$ cat config.mk
export PLATFORM = ihp-sg13g2
export DESIGN_NAME = rf_writeback_arbiter
export DESIGN_NICKNAME = d
export VERILOG_FILES = /design/src/rtl/rf_pkg.sv /design/src/rtl/wb_fifo.sv /design/src/rtl/rf_writeback_arbiter.sv
export SDC_FILE = /design/constraint.sdc
export NUM_CORES = 1
export LEC_CHECK = 0
export BUFFER_PORTS_ARGS = -buffer_cell sg13g2_buf_2
export CAP_MARGIN = 15
export CORE_UTILIZATION = 56
export DETAILED_ROUTE_END_ITERATION = 8
export PLACE_DENSITY_LB_ADDON = 0.15
export SLEW_MARGIN = 20
export SYNTH_ARGS = -nofsm -noshare
export SYNTH_HDL_FRONTEND = slang
export SYNTH_HIERARCHICAL = 1
export SYNTH_SLANG_ARGS = --single-unit
$ cat constraint.sdc
create_clock -name clk -period 2 [get_ports clk]
set_input_delay 0.2 -clock clk [delete_from_list [all_inputs] [get_ports clk]]
set_output_delay 0.2 -clock clk [all_outputs]
set_load 0.02 [all_outputs]
$ cat src/rtl/rf_pkg.sv
`default_nettype none
// ============================================================================
// Package    : rf_pkg
// Description: Register-file wide constants and the writeback request type
//              shared by the RF, the hazard unit and the writeback arbiter.
// Revision   : 1.0 - initial release
// ============================================================================
package rf_pkg;

  localparam int REG_ADDR_W = 5;
  localparam int REG_DATA_W = 32;
  localparam int NUM_REGS   = 2 ** REG_ADDR_W;
  localparam logic [REG_ADDR_W-1:0] REG_ZERO = 5'd0;

  // One register writeback: destination and value.
  typedef struct packed {
    logic [REG_ADDR_W-1:0] addr;
    logic [REG_DATA_W-1:0] data;
  } wb_req_t;

endpackage : rf_pkg
`default_nettype wire

$ cat src/rtl/wb_fifo.sv
`default_nettype none
// ============================================================================
// Module     : wb_fifo
// Description: Synchronous FIFO of writeback requests. Pointers carry one
//              extra MSB so full/empty fall out of a plain subtraction.
//              The head is only visible once the write has been registered,
//              so an entry can never be pushed and popped in one cycle.
// Revision   : 1.0 - initial release
// ============================================================================
module wb_fifo
  import rf_pkg::*;
#(
  parameter int DEPTH = 2
) (
  input  logic                   clk,
  input  logic                   rst,
  input  logic                   push,
  input  wb_req_t                push_data,
  input  logic                   pop,
  output wb_req_t                pop_data,
  output logic                   full,
  output logic                   empty,
  output logic [$clog2(DEPTH):0] count
);

  localparam int PTR_W = $clog2(DEPTH);
  localparam logic [PTR_W:0] c_DEPTH = (PTR_W + 1)'(DEPTH);

  wb_req_t          r_mem [DEPTH];
  logic [PTR_W:0]   r_wptr;
  logic [PTR_W:0]   r_rptr;
  logic             w_do_push;
  logic             w_do_pop;

  assign count     = r_wptr - r_rptr;
  assign full      = (count == c_DEPTH);
  assign empty     = (count == '0);
  assign w_do_push = push && !full;
  assign w_do_pop  = pop && !empty;
  assign pop_data  = r_mem[r_rptr[PTR_W-1:0]];

  // Pointer update; reset flushes the queue by realigning both pointers.
  always_ff @(posedge clk) begin
    if (rst) begin
      r_wptr <= '0;
      r_rptr <= '0;
    end else begin
      if (w_do_push) r_wptr <= r_wptr + 1'b1;
      if (w_do_pop)  r_rptr <= r_rptr + 1'b1;
    end
  end

  // Storage write; contents are don't-care until the pointers cover them.
  always_ff @(posedge clk) begin
    if (w_do_push) r_mem[r_wptr[PTR_W-1:0]] <= push_data;
  end

endmodule : wb_fifo
`default_nettype wire

$ cat src/rtl/rf_writeback_arbiter.sv
`default_nettype none
// ============================================================================
// Module     : rf_writeback_arbiter
// Description: Merges ALU and MDU writebacks onto the single RF write port.
//              ALU has strict priority; MDU results wait in a small FIFO and
//              drain on ALU-idle cycles. A pending-register scoreboard tracks
//              issued MDU destinations for the hazard unit.
// Revision   : 1.0 - initial release
// ============================================================================
module rf_writeback_arbiter
  import rf_pkg::*;
#(
  parameter int DATA_W     = 32,
  parameter int ADDR_W     = 5,
  parameter int FIFO_DEPTH = 2
) (
  input  logic                        clk,
  input  logic                        rst,
  input  logic                        alu_we,
  input  logic [ADDR_W-1:0]           alu_waddr,
  input  logic [DATA_W-1:0]           alu_wdata,
  input  logic                        mdu_valid,
  output logic                        mdu_ready,
  input  logic [ADDR_W-1:0]           mdu_waddr,
  input  logic [DATA_W-1:0]           mdu_wdata,
  input  logic                        mark_valid,
  input  logic [ADDR_W-1:0]           mark_addr,
  output logic [(2**ADDR_W)-1:0]      pending,
  output logic                        rf_we,
  output logic [ADDR_W-1:0]           rf_waddr,
  output logic [DATA_W-1:0]           rf_wdata,
  output logic [$clog2(FIFO_DEPTH):0] fifo_count,
  output logic                        err_waw
);

  localparam int c_NUM_REGS = 2 ** ADDR_W;

  logic                   w_alu_sel;
  logic                   w_mdu_accept;
  logic                   w_push;
  logic                   w_pop;
  logic                   w_full;
  logic                   w_empty;
  wb_req_t                w_push_req;
  wb_req_t                w_head;
  logic [c_NUM_REGS-1:0]  w_pending_nxt;

  logic                   r_rf_we;
  logic [ADDR_W-1:0]      r_rf_waddr;
  logic [DATA_W-1:0]      r_rf_wdata;
  logic [c_NUM_REGS-1:0]  r_pending;
  logic                   r_err_waw;

  // Writes to r0 are architecturally void: drop them at the source.
  assign w_alu_sel    = alu_we && (alu_waddr != REG_ZERO);
  assign mdu_ready    = !w_full && !rst;
  assign w_mdu_accept = mdu_valid && mdu_ready;
  assign w_push       = w_mdu_accept && (mdu_waddr != REG_ZERO);
  assign w_pop        = !w_alu_sel && !w_empty;

  assign w_push_req.addr = mdu_waddr;
  assign w_push_req.data = mdu_wdata;

  wb_fifo #(
    .DEPTH (FIFO_DEPTH)
  ) u_wb_fifo (
    .clk       (clk),
    .rst       (rst),
    .push      (w_push),
    .push_data (w_push_req),
    .pop       (w_pop),
    .pop_data  (w_head),
    .full      (w_full),
    .empty     (w_empty),
    .count     (fifo_count)
  );

  // Register the selected write: ALU first, otherwise the FIFO head.
  always_ff @(posedge clk) begin
    if (rst) begin
      r_rf_we    <= 1'b0;
      r_rf_waddr <= '0;
      r_rf_wdata <= '0;
    end else if (w_alu_sel) begin
      r_rf_we    <= 1'b1;
      r_rf_waddr <= alu_waddr;
      r_rf_wdata <= alu_wdata;
    end else if (w_pop) begin
      r_rf_we    <= 1'b1;
      r_rf_waddr <= w_head.addr;
      r_rf_wdata <= w_head.data;
    end else begin
      r_rf_we    <= 1'b0;
    end
  end

  // Next scoreboard: pop clears, a new issue to the same register wins.
  always_comb begin
    w_pending_nxt = r_pending;
    if (w_pop) w_pending_nxt[w_head.addr] = 1'b0;
    if (mark_valid && (mark_addr != REG_ZERO)) w_pending_nxt[mark_addr] = 1'b1;
    w_pending_nxt[0] = 1'b0;
  end

  // Scoreboard register.
  always_ff @(posedge clk) begin
    if (rst) r_pending <= '0;
    else     r_pending <= w_pending_nxt;
  end

  // Sticky WAW flag: ALU overwrote a register an MDU op still owns.
  always_ff @(posedge clk) begin
    if (rst)                                 r_err_waw <= 1'b0;
    else if (w_alu_sel && r_pending[alu_waddr]) r_err_waw <= 1'b1;
  end

  assign rf_we    = r_rf_we;
  assign rf_waddr = r_rf_waddr;
  assign rf_wdata = r_rf_wdata;
  assign pending  = r_pending;
  assign err_waw  = r_err_waw;

endmodule : rf_writeback_arbiter
`default_nettype wire
* Word level (Yosys, flattened, before mapping)
Memory sizes are Yosys's and may differ from the RTL's. A register that Yosys moved wholly into a read port is not among the register bits. Index checks and enable logic that the tools add are counted.
Cells by class: add/subtract/negate cells 3, magnitude comparators 5, equal/unequal tests 1, muxes and demuxes 18, bitwise operators 3, reductions and logical operators 20
Operators with widths (count):
- $mux 32 | 4
- $and 32x32->32 | 1
- $not 32->32 | 1
- $or 32x32->32 | 1
- $lt 5x6->1 const B | 3
- $reduce_bool 5->1 | 3
- $logic_and 1x1->1 | 11
- $demux 1 s5 | 2
- $ge 5x1->1 const B | 2
- $mux 5 | 2
- $mux 1 | 9
- $bmux 1 s5 | 1
- $add 2x1->2 const B | 2
- $logic_not 1->1 | 4
- $eq 2x2->1 const B | 1
- $logic_not 2->1 | 1
- $reduce_bool 2->1 | 1
- $sub 2x2->2 | 1
Storage, ports and cells: register bits 75, memory bits (writable) 74, input bits 84, output and inout bits 74, logic and storage cells 59, memories 1
Memory list:
- u_wb_fifo.r_mem | depth 2, bits a word 37, rd ports 1, clocked after memory_dff 1, write ports 1, line wb_fifo.sv:29 | wb_req_t r_mem [DEPTH];

* Depth between registers and ports, before layout
Gate-level depths: netlist of the first run.
depth after elaboration 9, gate-level depth with buffers 10, mapped depth without buffers 7

* Modules after synthesis
Netlist of the first run, hierarchy kept.
Modules (own cells, without submodules):
- rf_writeback_arbiter | times used 1, cells an instance 432, area each 7117.7 µm², sequential area each 3429.2 µm²
- wb_fifo | times used 1, cells an instance 237, area each 6490.1 µm², sequential area each 3870.1 µm²

* Worst setup path after synthesis of the first run
Ideal clock, no wire load.
path kind flip-flop to flip-flop, start point reg u_wb_fifo.r_wptr[0], end point mem u_wb_fifo/r_mem[1][10] in the netlist's numbering, library setup time 0.122 ns, data arrival time 1.645 ns, data required time 1.878 ns, path slack 0.233 ns, stages on the path, launching flop included 11, buffers on the path 3, clock period less this slack 1.767 ns, cells stage by stage dfrbpq_1 -> buf_1 -> xor2_1 -> nor2_1 -> nor2_1 -> and3_1 -> nand2_1 -> a21oi_1 -> buf_4 -> buf_2 -> mux2_1
On the way: word-level cells in the longest chain between the ends 9
RTL lines:
- from (decl) | line wb_fifo.sv:30 | logic [PTR_W:0] r_wptr;
- from (signal assigned) | line wb_fifo.sv:48 | if (w_do_push) r_wptr <= r_wptr + 1'b1;
- $sub 2x2->2 | line wb_fifo.sv:35 | assign count = r_wptr - r_rptr;
- net fifo_count[0] | line rf_writeback_arbiter.sv:32 | output logic [$clog2(FIFO_DEPTH):0] fifo_count,
- $eq 2x2->1 | line wb_fifo.sv:36 | assign full = (count == c_DEPTH);
- net w_full | line rf_writeback_arbiter.sv:42 | logic w_full;
- $logic_not 1->1 | line rf_writeback_arbiter.sv:56 | assign mdu_ready = !w_full && !rst;
- $logic_and 1x1->1 | line rf_writeback_arbiter.sv:56
- net mdu_ready | line rf_writeback_arbiter.sv:23 | output logic mdu_ready,
- $logic_and 1x1->1 | line rf_writeback_arbiter.sv:57 | assign w_mdu_accept = mdu_valid && mdu_ready;
- $logic_and 1x1->1 | line rf_writeback_arbiter.sv:58 | assign w_push = w_mdu_accept && (mdu_waddr != REG_ZERO);
- net w_push | line rf_writeback_arbiter.sv:40 | logic w_push;
- $logic_and 1x1->1 | line wb_fifo.sv:38 | assign w_do_push = push && !full;
- $mux 1 | line wb_fifo.sv:55 | if (w_do_push) r_mem[r_wptr[PTR_W-1:0]] <= push_data;
- $mux 1 (not written as such) | line wb_fifo.sv:55
- to (decl) | line wb_fifo.sv:29
The timed path passes the listed nets, and every way through them passes these cells.

* Worst setup path after layout of the first run
start point reg u_wb_fifo.r_wptr[1], end point mem u_wb_fifo/r_mem[1][12] in the netlist's numbering
On the way: word-level cells in the longest chain between the ends 9
RTL lines (line):
- $sub 2x2->2 | wb_fifo.sv:35
- $eq 2x2->1 | wb_fifo.sv:36
- net w_full | rf_writeback_arbiter.sv:42
- $logic_not 1->1 | rf_writeback_arbiter.sv:56
- $logic_and 1x1->1 | rf_writeback_arbiter.sv:56
- $logic_and 1x1->1 | rf_writeback_arbiter.sv:57
- $logic_and 1x1->1 | rf_writeback_arbiter.sv:58
- net w_push | rf_writeback_arbiter.sv:40
- $logic_and 1x1->1 | wb_fifo.sv:38
- $mux 1 | wb_fifo.sv:55
- $mux 1 (not written as such) | wb_fifo.sv:55
The timed path passes the listed nets, and every way through them passes these cells.

==> results.sh, run 1 <==
export IMPL_grt_pass1_wl_mm=43.19
export IMPL_layout_drive_gt1_share_pct=20.92
export IMPL_regArea_sq_um=7299
export IMPL_die_w_um=190.9
export IMPL_avgSynthCellArea_sq_um=20.34
export IMPL_synth_compound_area_share_pct=5.906
export IMPL_fp_row_count=40
export IMPL_post_route_period_util_pct=87.96
export IMPL_violations="fanout limit"
export IMPL_setup_tns_ns=0
export IMPL_grt_pass1_vias=6314
export IMPL_clkLatencyLatePin_ns=0.37
export IMPL_ys_types=36
export IMPL_ys_seq_area_share_pct=53.64
export IMPL_final_area_sq_um=17600
export IMPL_cpPeakStageDelay_ns=0.27
export IMPL_gr_total_overflow=0
export IMPL_cts_reportedPaths_clkPinSlew_ns=0.03
export IMPL_hpwl_mm=21.50
export IMPL_hold_viol_final=0
export IMPL_setup_viol=0
export IMPL_die_height_um=190.9
export IMPL_drtAntennaViolNets=0
export IMPL_min_path_type="in -> reg"
export IMPL_final_max_slew_viol_count=0
export IMPL_worstPathRequired_ns=2.25
export IMPL_fin_skew_ns=0.005391
export IMPL_power_density_nw_per_um2=553.0
export IMPL_routed_wl_mm=28.04
export IMPL_hold_start="alu_wdata[3]"
export IMPL_total_power_mw=9.731
export IMPL_status="complete, but fails checks"
export IMPL_final_cell_mix="buf_2, dfrbpq_1, tiehi, mux2_1, nor2_1"
export IMPL_initial_core_util_pct=57.87
export IMPL_cts_tree="built"
export IMPL_dieArea_sq_um=36440
export IMPL_hold_depth=3
export IMPL_cp_common_cell="nor2_1"
export IMPL_antenna_cells=0
export IMPL_drt_pre_antenna_iters=4
export IMPL_critPathLaunchType="register"
export IMPL_area_growth_pct=29.32
export IMPL_num_io_pins=158
export IMPL_grt_start_max_net_pins=17
export IMPL_peakVddDrop_uv=5039
export IMPL_r2r_end="u_wb_fifo/r_mem[1][12]"
export IMPL_cts_made_buffers=49
export IMPL_multi_input_area_sq_um=5601
export IMPL_rsz0062_at_grt="no"
export IMPL_post_cts_setup_buffers=0
export IMPL_synthCells=669
export IMPL_crit_slowest_cell="buf_1"
export IMPL_coreArea_sq_um=23510
export IMPL_max_slew_margin_rel_pct=75.04
export IMPL_worstPathMaxFanout=8
export IMPL_max_freq_mhz=568.4
export IMPL_yosys_area_share_simple_pct=12.64
export IMPL_drv_cap=0
export IMPL_cts_resized_gates=0
export IMPL_fanout_violations=1
export IMPL_tap_cells=0
export IMPL_antenna_found_initial=0
export IMPL_cp_arrival_ns=2.01
export IMPL_vias_per_cell=5.554
export IMPL_hold_slack_ns=0.02120
export IMPL_worst_path_dominant_cell_family="simple AND/OR/NAND/NOR gates"
export IMPL_leakagePower_nw=509.0
export IMPL_synth_seq_cells=149
export IMPL_worstRegToRegCells=8
export IMPL_worstSetupEndpointType="register"
export IMPL_place_congestion=0.5611
export IMPL_via_count=5815
export IMPL_hold_end="rf_wdata[3]"
export IMPL_synthMuxAreaShare_pct=22.19
export IMPL_min_period_ns=1.759
export IMPL_fin_nets=1122
export IMPL_path_buf_inv=1
export IMPL_detail_route_iter0_violations=261
export IMPL_worst_pin_slew_ns=0.6259
export IMPL_io_buffers=156
export IMPL_yosysWarnings=4
export IMPL_path_class="reg -> reg"
export IMPL_synth_area_sq_um=13610
export IMPL_synth_comb_area_leader="multiplexers"
export IMPL_h_tree_depth=5
export IMPL_worstPathCellList="xnor2_1 > nor2_1 > nor2_1 > and3_1 > nand2_1 > a21oi_1 > buf_1 > mux2_1"
export IMPL_wire_per_inst_um=26.79
export IMPL_final_common_cell="buf_2"
export IMPL_synth_main_ff_cell="dfrbpq_1"
export IMPL_synth_xor_area_share_pct=0.4267
export IMPL_cts_sinks=149
export IMPL_ctsLongestPathBuffers=3
export IMPL_groute_usage_overall_pct=10.36
export IMPL_rr_startpoint="u_wb_fifo/r_wptr[1]"
export IMPL_drc=0
export IMPL_cts_root_buffer="buf_8"
export IMPL_place_area_sq_um=15870
export IMPL_reg2reg_slack_ns=0.24
export IMPL_fillCellCount=981
layer usage:
metal   vias to the layer above  routed length (um)  GRT usage [%]
Metal5                        -                   0              0
Metal4                        0                 768        0.03666
Metal3                      122               12300          16.62
Metal2                     2649               14980          25.71
Metal1                     3044                   -              -
synth_stat cells (9+ instances only):
master | number | area share, %
dfrbpq_1 | 149 | 54
mux2_2 | 9 | 1.3
nor2_1 | 83 | 4.4
o21ai_1 | 51 | 3.4
mux2_1 | 146 | 19
nand2_1 | 26 | 1.4
inv_1 | 13 | 0.52
nor2b_1 | 23 | 1.5
nor3_1 | 36 | 2.4
buf_1 | 19 | 1.0
a21oi_1 | 25 | 1.7
nand2b_1 | 15 | 1.0
buf_2 | 16 | 1.1
worst reg2reg max path: cells and delay by family, from the launching register on:
| kind | cells | stage delay, ns |
|---|---|---|
| compound gates | 1 | 0.25 |
| xor+xnor | 1 | 0.24 |
| buf+inv | 1 | 0.27 |
| flops | 1 | 0.23 |
| mux | 1 | 0.21 |
| simple gates | 4 | 0.43 |
worst max path at each step:
| stage | start | end | cells after the start |
|---|---|---|---|
| after global routing | u_wb_fifo/r_rptr[1] | u_wb_fifo/r_mem[1][13] | 8 |
| after floorplan | u_wb_fifo/r_wptr[0] | u_wb_fifo/r_mem[1][10] | 10 |
| after CTS | u_wb_fifo/r_rptr[1] | u_wb_fifo/r_mem[1][14] | 8 |
| final | u_wb_fifo/r_wptr[1] | u_wb_fifo/r_mem[1][12] | 8 |
| after detailed placement | u_wb_fifo/r_wptr[1] | u_wb_fifo/r_mem[1][16] | 8 |
| after global placement | u_wb_fifo/r_wptr[1] | u_wb_fifo/r_mem[1][12] | 8 |
power breakdown:
group / internal (mW) / switching, mW
sequential: 4.74 / 0.194
clock: 2.39 / 1.05
combinational: 0.752 / 0.604
registers in the layout, indices dropped and copies added (netlist names), named ones only:
| signal | count |
|---|---|
| rf_we | 1 |
| rf_waddr | 5 |
| u_wb_fifo/r_mem | 74 |
| pending | 31 |
| err_waw | 1 |
| u_wb_fifo/r_rptr | 2 |
| u_wb_fifo/r_wptr | 2 |
| rf_wdata | 32 |
logic make-up after synthesis:
kind of cell    count (synthesis)
mux                           160
flops                         149
simple gates                  206
buf+inv                        62
compound gates                 85
other cells                     3
xor+xnor                        4
through the flow:
step,cells,utilization (%),setup WS [ns]
floorplan,816,-,0.2332
global placement,977,67.49,0.2942
detailed placement,977,67.49,0.2316
CTS,1042,74.49,0.2237
global route,1047,74.84,0.08541
finish,1047,74.84,0.2408
repair_timing:
action,CTS,global route
endpoints found under the hold margin,5,6
hold buffers,5,5
setup endpoints to repair,0,0
layout make-up:
class	instances	area share, %
repair buffers	220	11.22
clock buffers	49	8.547
flip-flops and latches	149	41.48
inverters	13	0.4021
multi-input cells	455	31.83
clock inverters	11	0.3402
tie cells	150	6.186
Note: power is estimated with default switching activity, not from simulation.
==> inputs of run 2 (changes only) <==
- ABC_AREA: default -> 1
- CTS_CLUSTER_SIZE: default -> 5
==> run 2 against run 1 <==
  * Via count is 19% higher
  * Synthesized cell count grew 27%
  * Global-route usage is 1.2 points higher
  * Hold slack worse by 0.0022 ns
  * Critical path type unchanged
  * Power is 7.0% lower
  * Final cell count up 19%
  * Area after synthesis is 0.88% lower
  * Final area up 1.9%
  * The flow still finishes with violations (fanout limit)
  * Sequential share of layout area is 0.76 points lower
  * Critical path depth up 4
==> results.sh, run 2 <==
export IMPL_status="complete, but fails checks"
export IMPL_violations="fanout limit"
export IMPL_drc=0
export IMPL_worst_pin_slew_ns=0.4354
export IMPL_gr_total_overflow=0
export IMPL_min_period_ns=1.661
export IMPL_wire_per_inst_um=24.85
export IMPL_cts_sinks=149
export IMPL_cts_root_buffer="buf_8"
export IMPL_die_height_um=190.2
export IMPL_area_growth_pct=32.89
export IMPL_detail_route_iter0_violations=440
export IMPL_busiest_layer="Metal2"
export IMPL_dieArea_sq_um=36170
export IMPL_dr_wl_metal3_mm=13.62
export IMPL_max_slew_margin_rel_pct=82.64
export IMPL_regArea_sq_um=7299
export IMPL_hpwl_mm=23.43
export IMPL_hold_start="mdu_wdata[4]"
export IMPL_avgSynthCellArea_sq_um=15.91
export IMPL_max_freq_mhz=602.1
export IMPL_worstPathMaxFanout=8
export IMPL_synth_main_ff_cell="dfrbpq_1"
export IMPL_multi_input_area_sq_um=5316
export IMPL_synth_top_cells_by_count="nand2_1, dfrbpq_1, inv_1"
export IMPL_peakVddDrop_uv=12680
export IMPL_place_congestion=0.5312
export IMPL_io_buffers=156
export IMPL_globalRoutemetal3Util_pct=18.23
export IMPL_metal4_usage_pct=0.3819
export IMPL_reg2reg_slack_ns=0.34
export IMPL_synth_seq_cells=149
export IMPL_instances_no_fill=1251
export IMPL_drt_pre_antenna_iters=5
export IMPL_hold_depth=3
export IMPL_final_core_util_pct=76.70
export IMPL_path_class="reg -> reg"
export IMPL_metal2_usage_pct=28.86
export IMPL_wl_metal4_mm=1.274
export IMPL_leakagePower_nw=456.3
export IMPL_antenna_cells=0
export IMPL_synth_area_sq_um=13490
export IMPL_worst_slack_ns=0.3392
export IMPL_synthCells=848
export IMPL_synth_most_common_cell="nand2_1"
export IMPL_largest_reg_flops=74
export IMPL_cts_tree="built"
export IMPL_final_common_cell="nand2_1"
export IMPL_h_tree_depth=5
export IMPL_antenna_found_initial=0
export IMPL_cts_made_buffers=49
export IMPL_cts_reportedPaths_clkPinSlew_ns=0.03
export IMPL_rsz0062_at_grt="no"
export IMPL_hold_viol_final=0
export IMPL_die_w_um=190.2
export IMPL_post_place_ws_ns=0.4180
export IMPL_final_cell_mix="nand2_1, buf_2, dfrbpq_1, tiehi, inv_1"
export IMPL_power_density_nw_per_um2=504.7
export IMPL_post_route_period_util_pct=83.04
export IMPL_groute_usage_overall_pct=11.58
export IMPL_coreArea_sq_um=23370
export IMPL_routed_wl_mm=31.08
export IMPL_layout_drive_gt1_share_pct=17.59
export IMPL_rr_startpoint="u_wb_fifo/r_wptr[0]"
export IMPL_r2r_end="u_wb_fifo/r_mem[0][22]"
export IMPL_setup_tns_ns=0
export IMPL_grt_pass1_vias=7272
export IMPL_fin_nets=1326
export IMPL_fillCellCount=1033
export IMPL_vias_per_cell=5.546
export IMPL_num_io_pins=158
export IMPL_wl_metal2_mm=16.19
export IMPL_min_path_type="in -> reg"
export IMPL_dpl_cell_count=1174
export IMPL_via_count=6938
export IMPL_fin_skew_ns=0.01044
export IMPL_ctsLongestPathBuffers=3
export IMPL_final_max_slew_viol_count=0
export IMPL_synth_top_area_share_pct=54.12
export IMPL_ys_types=28
export IMPL_worstPathRequired_ns=2.25
export IMPL_fanout_violations=1
export IMPL_drtAntennaViolNets=0
export IMPL_grt_start_max_net_pins=17
export IMPL_initial_core_util_pct=57.72
export IMPL_yosysWarnings=4
export IMPL_grt_pass1_wl_mm=48.34
export IMPL_setup_viol=0
export IMPL_tap_cells=0
export IMPL_yosys_area_top_type="dfrbpq_1"
export IMPL_hold_end="u_wb_fifo/r_mem[1][4]"
export IMPL_clkLatencyLatePin_ns=0.37
export IMPL_critPathLaunchType="register"
export IMPL_worstSetupEndpointType="register"
export IMPL_drv_cap=0
export IMPL_fp_row_count=40
export IMPL_cp_arrival_ns=1.91
export IMPL_ys_seq_area_share_pct=54.12
export IMPL_worstRegToRegCells=12
export IMPL_hold_slack_ns=0.01897
export IMPL_synth_area_leaders="dfrbpq_1, nand2_1, a21oi_1"
## run 2: final cells by class
class,instances,area share (%)
inverters,78,2.409
clock inverters,11,0.3340
flip-flops and latches,149,40.72
tie cells,150,6.073
clock buffers,49,8.392
repair buffers,245,12.41
multi-input cells,569,29.66
## run 2: worst max-delay path by stage
stage,cells after the start,end,start,slack [ns]
floorplan,11,u_wb_fifo/r_mem[0][32],u_wb_fifo/r_rptr[0],0.39
global placement,9,rf_wdata[16],alu_waddr[1],0.48
detailed placement,12,u_wb_fifo/r_mem[0][27],u_wb_fifo/r_wptr[0],0.42
CTS,12,u_wb_fifo/r_mem[0][22],u_wb_fifo/r_wptr[0],0.40
global route,12,u_wb_fifo/r_mem[0][22],u_wb_fifo/r_wptr[0],0.23
finish,12,u_wb_fifo/r_mem[0][22],u_wb_fifo/r_wptr[0],0.34
## run 2: through the flow
stage,area (sq um),total power [mW]
2_1_floorplan,14560,5.273
3_3_place_gp,16080,5.562
3_5_place_dp,16080,5.589
4_1_cts,17890,9.053
5_1_grt,17920,9.349
6_report,17920,9.046
## run 2: metal layers
| layer | vias to the layer above | share of wire [%] |
|---|---|---|
| Metal1 | 3609 | - |
| Metal2 | 3104 | 52 |
| Metal3 | 225 | 44 |
| Metal4 | 0 | 4.1 |
| Metal5 | - | 0 |
## run 2: worst max-delay path: stages (launching register included)
cell      delay [ns]
dfrbpq_1        0.21
xnor2_1         0.15
nand2_2         0.09
inv_1           0.04
nor2_1          0.08
nand2_1         0.08
a21oi_1         0.12
buf_1           0.15
nand3_1         0.13
buf_1           0.18
buf_1           0.17
nand2_1         0.07
nand2_1         0.06
## run 2: timing repair
action | CTS | global route
endpoints found under the hold margin | 17 | 3
setup endpoints to repair | 0 | 0
hold buffers | 15 | 2
resized for setup | 0 | 0
setup buffers | 0 | 0
## run 2: where the power goes
group	switching, mW	internal [mW]
logic	0.505	0.363
clock network	1.05	2.39
registers	0.152	4.59
total	1.71	7.34
## run 2: cell families after synthesis
family	after synthesis	share of synthesized area, %
AND/OR/NAND/NOR	363	21.82
AO/OA/AOI/OAI	165	12.18
flip-flops	149	54.12
buffers and inverters	127	6.309
multiplexers	37	4.977
XOR/XNOR	4	0.4305
other	3	0.1614
==> inputs of run 3 (changes only) <==
- ABC_AREA: 1 -> 0
- CORE_UTILIZATION: 56 -> 50
- clock period: 2 -> 1.4 ns (I/O delays scaled with it)
==> run 3 against run 2 <==
  * The run still ends with fanout limit unresolved
  * Critical path depth decreased by 3
  * Combinational power up 150%
  * Core utilization fell by 5.5 points
  * Clock power grew 43%
  * Via count shrank 15%
  * Power up 56%
  * Sequential power increased by 49%
  * First-iteration DRC count shrank 61%
  * Critical endpoint is now u_wb_fifo/r_mem[1][5]
  * Largest power group unchanged
==> results.sh, run 3 (synthesis gave the netlist of run 1 again) <==
export IMPL_fp_row_count=43
export IMPL_hold_slack_ns=0.03675
export IMPL_h_tree_depth=5
export IMPL_largest_reg_flops=74
export IMPL_worstPathRequired_ns=1.65
export IMPL_path_class="reg -> reg"
export IMPL_hpwl_mm=21.25
export IMPL_die_w_um=200.0
export IMPL_antenna_found_initial=0
export IMPL_final_common_cell="buf_2"
export IMPL_fin_skew_ns=0.008640
export IMPL_instances_no_fill=1134
export IMPL_coreArea_sq_um=26760
export IMPL_cts_sinks=149
export IMPL_cp_arrival_ns=1.61
export IMPL_worst_slack_ns=0.03966
export IMPL_worstPathMaxFanout=8
export IMPL_power_density_nw_per_um2=740.1
export IMPL_vias_per_cell=5.228
export IMPL_hold_viol_final=0
export IMPL_layout_drive_gt1_share_pct=22.75
export IMPL_grt_start_max_net_pins=17
export IMPL_worstRegToRegCells=9
export IMPL_final_cell_mix="buf_2, tiehi, mux2_1, dfrbpq_1, nor2_1"
export IMPL_gr_total_overflow=0
export IMPL_violations="fanout limit"
export IMPL_initial_core_util_pct=50.85
export IMPL_num_io_pins=158
export IMPL_min_path_type="in -> reg"
export IMPL_groute_usage_overall_pct=9.621
export IMPL_drt_pre_antenna_iters=4
export IMPL_fanout_violations=1
export IMPL_wl_metal4_um=485
export IMPL_cts_reportedPaths_clkPinSlew_ns=0.03
export IMPL_ctsLongestPathBuffers=3
export IMPL_final_max_slew_viol_count=0
export IMPL_fin_nets=1208
export IMPL_routed_wl_mm=28.89
export IMPL_peakVddDrop_uv=15290
export IMPL_drv_cap=0
export IMPL_antenna_cells=0
export IMPL_max_slew_margin_rel_pct=84.54
export IMPL_wl_metal2_mm=15.10
export IMPL_worst_pin_slew_ns=0.3878
export IMPL_worstSetupEndpointType="register"
export IMPL_setup_viol=0
export IMPL_leakagePower_nw=640.6
export IMPL_rsz0062_at_grt="yes"
export IMPL_dr_wl_metal3_mm=13.23
export IMPL_wire_per_inst_um=25.48
export IMPL_cts_root_buffer="buf_8"
export IMPL_grt_pass1_vias=6506
export IMPL_detail_route_iter0_violations=171
export IMPL_tap_cells=0
export IMPL_die_height_um=200.0
export IMPL_post_route_period_util_pct=97.17
export IMPL_post_place_ws_ns=-0.01266
export IMPL_dieArea_sq_um=39990
export IMPL_place_congestion=0.5476
export IMPL_hold_depth=4
export IMPL_dpl_cell_count=990
export IMPL_clkLatencyLatePin_ns=0.37
export IMPL_status="complete, but fails checks"
export IMPL_drc=0
export IMPL_area_growth_pct=40.00
export IMPL_min_period_ns=1.360
export IMPL_drtAntennaViolNets=0
export IMPL_cts_tree="built"
export IMPL_cts_made_buffers=49
export IMPL_critPathLaunchType="register"
export IMPL_grt_pass1_wl_mm=44.00
export IMPL_via_count=5928
export IMPL_max_freq_mhz=735.1
export IMPL_io_buffers=156
export IMPL_setup_tns_ns=0
==> run 3: worst paths after layout <==
| check | to | slack [ns] | from |
|---|---|---|---|
| hold reg to reg | u_wb_fifo/r_mem[0][20] | 0.31 | u_wb_fifo/r_mem[0][20] |
| setup / recovery | u_wb_fifo/r_mem[1][5] | 0.04 | u_wb_fifo/r_wptr[0] |
| hold / removal | pending[24] | 0.04 | mark_addr[2] |
| setup reg to reg | u_wb_fifo/r_mem[1][5] | 0.04 | u_wb_fifo/r_wptr[0] |
==> run 3: repair_timing <==
action                                 4_1_cts  5_1_grt
pin swaps                                    2        1
endpoints found under the hold margin      107        0
resized for setup                            3       21
hold buffers                                71        0
setup endpoints to repair                   12       97
cloned                                       0        0
setup buffers                                2       10
==> run 3: layer usage <==
metal / global-route usage (%) / up-vias / part of all wire (%)
Metal4: 0.1550 / 6 / 1.7
Metal3: 16.37 / 84 / 46
Metal5: 0 / - / 0.24
Metal1: - / 3221 / -
Metal2: 22.52 / 2617 / 52
==> run 3: final cells by class <==
type	instances	area, sq um
Tie cell	150	1089
Fill cell	1182	7709
Clock inverter	11	59.88
Timing Repair Buffer	306	3393
Multi-Input combinational cell	455	5623
Sequential cell	149	7305
Inverter	13	70.76
Clock buffer	50	1511
==> run 3: through the flow <==
stage,cell area (sq um),power [mW],utilization [%]
floorplan,14780,8.501,-
global placement,16120,9.017,60.23
detailed placement,16120,9.051,60.23
CTS,18870,14.12,70.52
global route,19050,14.60,71.19
finish,19050,14.10,71.19
==> run 3: worst max-delay path: stages (launching register included) <==
cell and delay (ns):
dfrbpq_2 0.20, xor2_1 0.15, nor2_1 0.07, nor2_2 0.07, and3_2 0.17, nand2_1 0.07
a21oi_2 0.11, buf_8 0.12, buf_4 0.11, mux2_1 0.17
==> run 3: power breakdown <==
group / internal (mW) / total, mW / switching [mW]
Sequential: 6.77 / 7.04 / 0.269
Clock: 3.42 / 4.91 / 1.50
Combinational: 1.26 / 2.14 / 0.882
